File: config.mk
export PLATFORM = ihp-sg13g2
export DESIGN_NAME = fifo_read_framer
export DESIGN_NICKNAME = d
export VERILOG_FILES = /design/src/rtl/fifo_read_framer.sv
export SDC_FILE = /design/constraint.sdc
export NUM_CORES = 1
export LEC_CHECK = 0
export ABC_AREA = 0
export CORE_AREA = 20 20 128 131
export CTS_CLUSTER_DIAMETER = 40
export DETAILED_ROUTE_END_ITERATION = 10
export DIE_AREA = 0 0 148 151
export DONT_BUFFER_PORTS = 1
export HOLD_SLACK_MARGIN = 0.05
export PLACE_DENSITY = 0.68
export SYNTH_ARGS = -nofsm -noshare
export SYNTH_HDL_FRONTEND = slang
export SYNTH_SLANG_ARGS = --single-unit
File: constraint.sdc
create_clock -name rd_clk -period 3.11 [get_ports rd_clk]
set_input_delay 0.622 -clock rd_clk [delete_from_list [all_inputs] [get_ports rd_clk]]
set_output_delay 0.622 -clock rd_clk [all_outputs]
set_load 0.02 [all_outputs]
File: src/rtl/fifo_read_framer.sv
// Pulls words from a FIFO read port and emits them as fixed-length frames,
// each followed by a checksum word (modular sum of the frame's data words).
module fifo_read_framer #(
  parameter int DATA_W    = 16,
  parameter int FRAME_LEN = 8
) (
  input  logic              rd_clk,
  input  logic              rd_rst_n,
  input  logic              fifo_empty,
  output logic              fifo_rd_en,
  input  logic [DATA_W-1:0] fifo_rd_data,
  output logic [DATA_W-1:0] out_data,
  output logic              out_valid,
  input  logic              out_ready,
  output logic              out_last,
  output logic [7:0]        frame_cnt
);

  localparam logic [0:0] ST_DATA = 1'b0;
  localparam logic [0:0] ST_SUM  = 1'b1;
  localparam logic [7:0] LEN     = 8'(FRAME_LEN);

  logic [0:0]        state;
  logic              pend;
  logic [7:0]        word_cnt;
  logic [DATA_W-1:0] sum;

  logic out_free;
  logic xfer;
  logic sum_load;

  // The output register can take a new word when it is empty or being drained.
  assign out_free = !out_valid || out_ready;
  assign xfer     = out_valid && out_ready;
  assign sum_load = (state == ST_SUM) && out_free;

  // A pop is only issued when the word returned next cycle is sure to find the
  // output register free, so the returning word never needs to be buffered.
  assign fifo_rd_en = rd_rst_n && (state == ST_DATA) && !fifo_empty && !pend &&
                      (word_cnt < LEN) && out_free;

  always_ff @(posedge rd_clk) begin
    if (!rd_rst_n) begin
      state    <= ST_DATA;
      pend     <= 1'b0;
      word_cnt <= 8'd0;
      sum      <= '0;
    end else begin
      pend <= fifo_rd_en;
      if (fifo_rd_en) begin
        word_cnt <= word_cnt + 8'd1;
      end
      if (pend) begin
        sum <= sum + fifo_rd_data;
        if (word_cnt == LEN) begin
          state    <= ST_SUM;
          word_cnt <= 8'd0;
        end
      end else if (sum_load) begin
        sum   <= '0;
        state <= ST_DATA;
      end
    end
  end

  always_ff @(posedge rd_clk) begin
    if (!rd_rst_n) begin
      out_data  <= '0;
      out_valid <= 1'b0;
      out_last  <= 1'b0;
    end else if (pend) begin
      out_data  <= fifo_rd_data;
      out_valid <= 1'b1;
      out_last  <= 1'b0;
    end else if (sum_load) begin
      out_data  <= sum;
      out_valid <= 1'b1;
      out_last  <= 1'b1;
    end else if (xfer) begin
      out_valid <= 1'b0;
      out_last  <= 1'b0;
    end
  end

  always_ff @(posedge rd_clk) begin
    if (!rd_rst_n) begin
      frame_cnt <= 8'd0;
    end else if (xfer && out_last) begin
      frame_cnt <= frame_cnt + 8'd1;
    end
  end

endmodule

==> impl_results.md, run 1 <==
- Placed cells: 461
- Max clock buf depth: 2
- Worst-Skew Late Latency: 0.24 ns
- Initial antenna violation count: 0
- Slew headroom: 0.729
- Synth Register Bits: 48
- Post_cts resized: 0
- DRC: 0
- Cell leakage power: 343 nW
- Count of final hold-check violations: 0
- Metal4 WL: 233 um
- Data required time of the worst path: 2.49 ns
- RSZ-0062 raised after global routing: false
- Max FO, Critical Path: 4
- Status: completed
- Via/cell ratio: 5.99
- ANT cells: 0
- Metal3 routed WL: 4640 um
- Final slew viol count: 0
- Pwr Density: 202 mW/mm^2
- DR pass1 iterations: 4
- Global placer's final weighted congestion: 0.493
- Metal2 Wirelength: 5770 um
- I/O pin cnt: 47
- Filler cells: 659
- GRT Metal3 Usage: 0.104
- Max_cap viols: 0
- Tap Cells: 0
- Min-Delay Path Class: flop to flop
- Crit path launch type: input pin
- GR peak layer: Metal2
- Final HPWL DP: 8270 um
- Max-fanout violation count: 0
- Maximum VDD drop: 0.00131 V
- CTS Buf Count: 9
- CTS tree: done
- Die footprint: 0.0223 sq mm
- Yosys warns: 1
- Row count: 28
- DP Area: 0.00604 sq mm
- Design area: 0.00617 sq mm
- WHS Path Cells: 1
- H-tree Lvls: 3
- Mapped Area: 0.00570 sq mm
- Cell variety after synth: 34
- # setup viols final: 0
- Clock-pin slew of the registers on the worst-case setup and hold paths: 0.05 ns
- Clock Skew: 0.00651 ns
- Total GRT Usage: 0.0676
- Initial DRC Count: 131
- Design Power: 1.25 mW
- Gr ovfl total: 0
- Root Buffer: buf_4
- Fin crit period: 1.95 ns
- Mapped Cells: 410
- Sequential share of the synthesized area: 0.412
- Metal2 Track Usage GR: 0.176
- Fin crit share: 0.627
- Vias in the first global route: 2812
- Final Non-Filler Cells: 470
- Initial cell density of the core: 0.501
- Post-DRT Antenna Nets: 0
- Cell count of the worst reg-to-reg path: 11
- Pre-CTS WS: 1.01 ns
- Critical Path Sink Type: primary output
- Wire per inst: 22.6 um
- Fraction of layout cells with a size suffix above 1: 0.0319
- Metal4 usage: 0
- Die Y: 151 um
- Critical setup path kind: input pin to primary output
- Worst hold slack: 0.302 ns
- Core area: 0.0114 sq mm
- Util after Layout: 0.542
- PnR worst setup slack: 1.16 ns
- # port buffers: 0
- Vias: 2814
- Largest net degree at the start of global routing: 16
- Crit path DAT: 1.33 ns
- Post-CTS Setup Inserts: 0
- Die width: 148 um
- Syn_area_per_cell: 13.9 sq um
- First-pass GRT wire length: 17000 um
- Worst path cell trace: nand2b_1 -> nand2_1 -> nor4_1
- F_max: 513 MHz
- CTS sink cnt: 48
- R2R setup slack: 1.33 ns
- Total wire length: 10600 um
- Nets: 492
- Tightest Pin Transition: 0.679 ns
- Critical-path top delay cell: nor4_1
- Hold buffers post-CTS: 0
- TNS Setup: 0 ns
- CP max stage delay: 0.54 ns
- Area grow syn2layout: 8.21%
==> final cells by class <==
cell class | instances | area, sq um | share of cell area
Inverter | 15 | 81.6 | 0.0132
Clock buffer | 9 | 131 | 0.0212
Tie cell | 48 | 348 | 0.0564
Timing Repair Buffer | 23 | 167 | 0.0270
Multi-Input combinational cell | 327 | 3090 | 0.501
Sequential cell | 48 | 2350 | 0.381
==> placed cells by master (no fill, tap or decap), drive strengths merged, types with 3 or more instances in the layout <==
master,Yosys,final
nor3,13,13
xor2,14,14
nand3b,6,6
mux2,3,3
inv,15,15
a21oi,53,53
tiehi,1,48
nand3,17,17
buf,19,32
nand2,57,57
and2,10,10
a21o,15,15
a221oi,7,7
xnor2,9,9
o21ai,18,18
nor2,65,65
a22oi,7,7
dfrbpq,48,48
nand2b,8,8
nand4,9,9
nor4,5,5
or2,7,7
==> worst max-delay path, delay by kind of cell <==
family,cells,cell delay (ns)
and+or+nand+nor,3,0.71
==> power breakdown <==
group | switching, mW | internal, mW
Clock | 0.137 | 0.107
Combinational | 0.0713 | 0.0460
Sequential | 0.0227 | 0.863
Total | 0.231 | 1.02
==> per-layer routing <==
metal | part of all wire | vias up
Metal1 | - | 1522
Metal2 | 0.54 | 1240
Metal3 | 0.44 | 52
Metal4 | 0.022 | 0
Metal5 | 0 | -
==> cells by family (layout without fill, tap and decap cells) <==
family,count (synthesis),in the layout,synth area share
mux,3,3,0.00954
other cells,1,48,0.00127
buf+inv,34,47,0.0442
simple gates,201,201,0.295
compound gates,100,100,0.179
xor+xnor,23,23,0.0585
flops,48,48,0.412
==> synthesized netlist by cell type <==
cell type / instances / area, sq um
xnor2_1: 9 / 131
and4_1: 1 / 14.5
inv_1: 15 / 81.6
nor4_2: 1 / 21.8
dfrbpq_1: 48 / 2350
tiehi: 1 / 7.26
nand3_1: 17 / 154
buf_4: 2 / 29.0
or2_1: 6 / 54.4
buf_8: 1 / 23.6
nand2_1: 56 / 406
and3_1: 1 / 12.7
nor3_1: 13 / 118
xor2_1: 14 / 203
nor2_1: 64 / 464
nand4_1: 9 / 98.0
a21oi_2: 2 / 29.0
a221oi_1: 7 / 102
or3_1: 1 / 12.7
buf_2: 1 / 9.07
a22oi_1: 7 / 75.9
a21o_1: 15 / 191
nor4_1: 4 / 43.5
nand2_2: 1 / 10.9
mux2_1: 3 / 54.4
buf_1: 15 / 109
o21ai_1: 18 / 163
nand3b_1: 6 / 76.2
nand2b_1: 8 / 72.6
and2_1: 10 / 90.7
nor2_2: 1 / 10.9
or2_2: 1 / 10.9
a21oi_1: 51 / 463
nor2b_1: 1 / 9.07
==> registers in the layout, indices dropped and copies added (netlist names) <==
signal,cells
out_last,1
word_cnt,4
out_data,16
out_valid,1
state,1
pend,1
frame_cnt,8
sum,16
==> final timing paths <==
check	to	start
worst max-delay path	fifo_rd_en	out_ready
worst max register to register	sum[15]	sum[7]
worst min-delay path	pend	word_cnt[3]
worst min register to register	pend	word_cnt[3]
(Power assumes the default switching activity.)
==> run 2, diff against run 1 <==
- clock period: 3.11 -> 2 ns (I/O delays scaled with it)
==> run 2 against run 1 <==
Via count down 1.1%. Non-clock buffer count up 1. Global-route usage about the same. Setup slack worse by 0.87 ns. Highest routed layer is now Metal5.
==> impl_results.md, run 2 (synthesis results as in run 1) <==
- GR peak layer: Metal2
- Worst path cell trace: nor2_1 -> o21ai_1 -> a21oi_2 -> o21ai_1 -> a221oi_1 -> a21o_1 -> and2_1 -> xor2_1 -> mux2_1 -> nand2_1
- Wire per inst: 22.5 um
- Fin crit period: 1.71 ns
- Design Power: 1.94 mW
- Crit path launch type: flop
- Status: completed
- Pwr Density: 313 mW/mm^2
- Combinational share of power: 0.094
- Critical-path top delay cell: a221oi_1
- Global placer's final weighted congestion: 0.489
- Filler cells: 665
- Footprint of the multi-input gates: 0.00309 sq mm
- Sw Ratio: 0.184
- Critical Path Sink Type: flop
- Post-CTS Setup Inserts: 0
- Maximum VDD drop: 0.00333 V
- Total wire length: 10600 um
- # port buffers: 0
- CP top delay family: compound AO/OA/AOI/OAI gates
- Tap Cells: 0
- Count of final hold-check violations: 0
- Worst hold slack: 0.225 ns
- Max FO, Critical Path: 6
- H-tree Lvls: 3
- Row count: 28
- Sequential Area: 0.00235 sq mm
- Die footprint: 0.0223 sq mm
- Min-Delay Path Class: input pin to flop
- Fraction of layout cells with a size suffix above 1: 0.0340
- Area grow syn2layout: 8.37%
- Metal2 Track Usage GR: 0.178
- Clock Skew: 0.00626 ns
- Clock-pin slew of the registers on the worst-case setup and hold paths: 0.05 ns
- Final slew viol count: 0
- Via/cell ratio: 5.91
- CP max stage delay: 0.28 ns
- TNS Setup: 0 ns
- Root Buffer: buf_4
- Post_cts resized: 0
- Total GRT Usage: 0.0678
- Net Switching: 357 uW
- Initial cell density of the core: 0.501
- Slew headroom: 0.892
- First-pass GRT wire length: 17200 um
- Initial antenna violation count: 0
- CTS tree: done
- Pint: 1.58 mW
- ANT cells: 0
- Commonest non-fill, non-tap cells in the layout: nor2_1 (64), nand2_1 (56), a21oi_1 (51), dfrbpq_1 (48), tiehi (48)
- Fin crit share: 0.856
- Leading registers by flop count: out_data: 16 flops, sum: 16 flops, frame_cnt: 8 flops
- Worst-Skew Late Latency: 0.23 ns
- Critical setup path kind: flop to flop
- Number of buffers and inverters on the critical path: 0
- Critical Path Most Common Cell: o21ai_1
- Cell leakage power: 340 nW
- Nets: 493
- GRT Metal3 Usage: 0.103
- Clock power share: 0.195
- Initial DRC Count: 147
- Data required time of the worst path: 2.12 ns
- Tightest Pin Transition: 0.271 ns
- Flop pwr share: 0.712
- Crit path DAT: 1.83 ns
- CTS Buf Count: 9
- Die Y: 151 um
- F_max: 584 MHz
- Largest net degree at the start of global routing: 16
- Die width: 148 um
- I/O pin cnt: 47
- CTS sink cnt: 48
- DR pass1 iterations: 5
- # setup viols final: 0
- Max_cap viols: 0
- DRC: 0
- Gr ovfl total: 0
- Max clock buf depth: 2
- Vias: 2782
- Final HPWL DP: 8250 um
- RSZ-0062 raised after global routing: false
- Post-DRT Antenna Nets: 0
- Hold buffers post-CTS: 0
- Most common cell after layout, fill and taps aside: nor2_1
- Vias in the first global route: 2820
- Metal4 usage: 0
- Max-fanout violation count: 0
- Core area: 0.0114 sq mm
-- run 2: metrics by stage --
stage	instance area (sq um)	util	worst slack, ns	cells
after floorplan	6050	-	0.313	457
after global placement	6050	0.532	0.153	462
after detailed placement	6050	0.532	0.133	462
after CTS	6180	0.543	0.274	471
after global routing	6180	0.543	0.112	471
final	6180	0.543	0.287	471
-- run 2: final cells by class --
class,count,area share
multi-input combinational,327,0.500
timing repair buffer,24,0.0285
inverter,15,0.0132
tie,48,0.0564
sequential,48,0.380
clock buffer,9,0.0211
-- run 2: final timing paths --
path | start | to | slack, ns | cells past startpoint
worst max register to register | sum[1] | sum[10] | 0.29 | 10
worst min register to register | word_cnt[3] | pend | 0.30 | 1
worst min-delay path | fifo_empty | pend | 0.22 | 1
worst max-delay path | sum[1] | sum[10] | 0.29 | 10
-- run 2: power groups by stage --
stage | clock network [mW] | logic [mW] | registers [mW]
2_1_floorplan | 0 | 0.155 | 1.39
3_3_place_gp | 0 | 0.176 | 1.40
3_5_place_dp | 0 | 0.179 | 1.40
4_1_cts | 0.395 | 0.180 | 1.38
5_1_grt | 0.425 | 0.207 | 1.38
6_report | 0.377 | 0.182 | 1.38
-- run 2: routing by layer --
layer   up-vias  routed length, um
Metal1     1516                  -
Metal2     1230               5790
Metal3       34               4570
Metal4        2                223
Metal5        -                 23
==> run 3, diff against run 2 <==
- clock period: 2 -> 1.58 ns (I/O delays scaled with it)
==> run 3 against run 2 <==
The flow now finishes with violations (negative setup slack). Clock skew grew 0.00097 ns. Count of clock-buffer cells in the layout stayed put. Final cell count rose by 11%. Critical path depth is 2 higher. Setup slack got worse by 0.36 ns. Global-route usage rose by 0.36 points. Fmax grew 3.4%. Sequential share of layout area down 2.5 points. Sequential cell count unchanged. Worst hold slack worse by 0.083 ns. Critical endpoint unchanged. Highest routed layer is now Metal4.
==> impl_results.md, run 3 (synthesis results as in run 1) <==
- Root Buffer: buf_4
- CP max stage delay: 0.20 ns
- CTS Buf Count: 9
- DR top layer: Metal4
- Die width: 148 um
- Die footprint: 0.0223 sq mm
- Net Switching: 475 uW
- CP top delay family: compound AO/OA/AOI/OAI gates
- Count of final hold-check violations: 0
- DR pass1 iterations: 4
- DRC: 0
- Data required time of the worst path: 1.70 ns
- Fin crit period: 1.66 ns
- Global placer's final weighted congestion: 0.496
- Status: finished, violations left
- Initial antenna violation count: 0
- Flop pwr share: 0.694
- Via/cell ratio: 5.78
- Total wire length: 11400 um
- Metal2 Wirelength: 6460 um
- Post-DRT Antenna Nets: 0
- Cell count of the worst reg-to-reg path: 12
- Worst path cell trace: a22oi_1 -> nand3_1 -> a21oi_2 -> o21ai_1 -> buf_1 -> a221oi_1 -> buf_2 -> a21o_1 -> and2_1 -> xor2_1 -> mux2_1 -> nand2_1
- Hold Crit Start: fifo_empty
- Crit path DAT: 1.78 ns
- ANT cells: 0
- Tap Cells: 0
- WHS Endpoint: pend
- I/O pin cnt: 47
- Number of buffers and inverters on the critical path: 2
- Filler cells: 669
- CTS sink cnt: 48
- Tightest Pin Transition: 0.201 ns
- RSZ-0062 raised after global routing: true
- Vias in the first global route: 2996
- Design Power: 2.50 mW
- Util after Layout: 0.584
- Max-fanout violation count: 0
- Critical-path top delay cell: dfrbpq_2
- Final HPWL DP: 8700 um
- Cell leakage power: 312 nW
- Max FO, Critical Path: 4
- Metal4 WL: 329 um
- # setup viols final: 4
- CTS tree: done
- Critical Path Sink Type: flop
- Max clock buf depth: 2
- Initial DRC Count: 183
- Clock power share: 0.193
- Leading registers by flop count: out_data: 16 flops, sum: 16 flops, frame_cnt: 8 flops
- Fraction of layout cells with a size suffix above 1: 0.0686
- Worst-Skew Late Latency: 0.23 ns
- Initial cell density of the core: 0.501
- Area grow syn2layout: 16.4%
- Wire per inst: 21.8 um
- Die Y: 151 um
- Final slew viol count: 0
- Commonest non-fill, non-tap cells in the layout: buf_1 (72), nor2_1 (62), nand2_1 (55), tiehi (48), a21oi_1 (46)
- Combinational share of power: 0.113
- Total GRT Usage: 0.0714
- WHS Path Cells: 1
- Metal3 routed WL: 4650 um
- Worst hold slack: 0.142 ns
- F_max: 604 MHz
- Max_cap viols: 0
- Maximum VDD drop: 0.00711 V
- R2R setup slack: -0.08 ns
- Footprint of the multi-input gates: 0.00314 sq mm
- Gr ovfl total: 0
- Largest net degree at the start of global routing: 16
- Most common cell after layout, fill and taps aside: buf_1
- First-pass GRT wire length: 18100 um
- Clock-pin slew of the registers on the worst-case setup and hold paths: 0.05 ns
- # port buffers: 0
- Critical setup path kind: flop to flop
- Nets: 547
- Pint: 2.03 mW
- Pwr Density: 377 mW/mm^2
- H-tree Lvls: 3
- PnR worst setup slack: -0.0768 ns
- Core area: 0.0114 sq mm
- Fin crit share: 1.05
- Vias: 3037
- Sw Ratio: 0.190
- Crit path launch type: flop
- Clock Skew: 0.00723 ns
- Reg2Reg Launch Point: sum[5]
- TNS Setup: -0.178 ns
- Violated checks: negative setup slack
- Min-Delay Path Class: input pin to flop
- Reg2reg end: sum[10]
- Sequential Area: 0.00236 sq mm
- Row count: 28
- Hold buffers post-CTS: 0
- Slew headroom: 0.920
[run 3: cell count changes in the layout (fill, tap and decap cells not counted), moves of 2 or more]
cell	before	now
nor2_1	64	62
a21oi_2	2	7
dfrbpq_2	0	6
a21oi_1	51	46
nor2_2	1	3
buf_1	23	72
dfrbpq_1	48	42
buf_2	1	6
[run 3: per-stage QoR]
stage,instance area [sq um],std cells,setup slack [ns]
4_1_cts,6570,522,-0.0321
5_1_grt,6640,525,-0.180
2_1_floorplan,6050,457,-0.00928
3_5_place_dp,6300,496,-0.172
3_3_place_gp,6300,496,-0.110
6_report,6640,525,-0.0768
[run 3: per-layer routing]
metal   up-vias  global-route usage
Metal1     1633                   -
Metal2     1353               0.188
Metal3       51               0.108
Metal4        0                   0
Metal5        -                   0
[run 3: worst max-delay path by stage]
stage | from | endpoint | slack (ns) | cells past startpoint
after floorplan | fifo_rd_data[5] | sum[10] | -0.009 | 10
after global placement | fifo_rd_data[0] | sum[15] | -0.11 | 11
after detailed placement | fifo_rd_data[0] | sum[15] | -0.17 | 11
after CTS | sum[5] | sum[10] | -0.03 | 11
after global routing | sum[8] | sum[15] | -0.18 | 11
final | sum[5] | sum[10] | -0.08 | 12
[run 3: final cells by class]
type | count | share of cell area
tie cells | 48 | 0.0524
repair buffers | 78 | 0.0869
inverters | 15 | 0.0123
clock buffers | 9 | 0.0197
multi-input cells | 327 | 0.473
flip-flops and latches | 48 | 0.356
[run 3: timing repair]
action,in CTS,in global routing
resized for setup,4,14
endpoints found under the setup margin,5,9
setup buffers,17,8
pin swaps,10,24
[run 3: power by group through the flow]
stage	combinational, mW	sequential [mW]	clock [mW]
floorplan	0.197	1.75	0
global placement	0.250	1.76	0
detailed placement	0.256	1.76	0
CTS	0.268	1.74	0.509
global route	0.316	1.74	0.550
finish	0.282	1.74	0.484
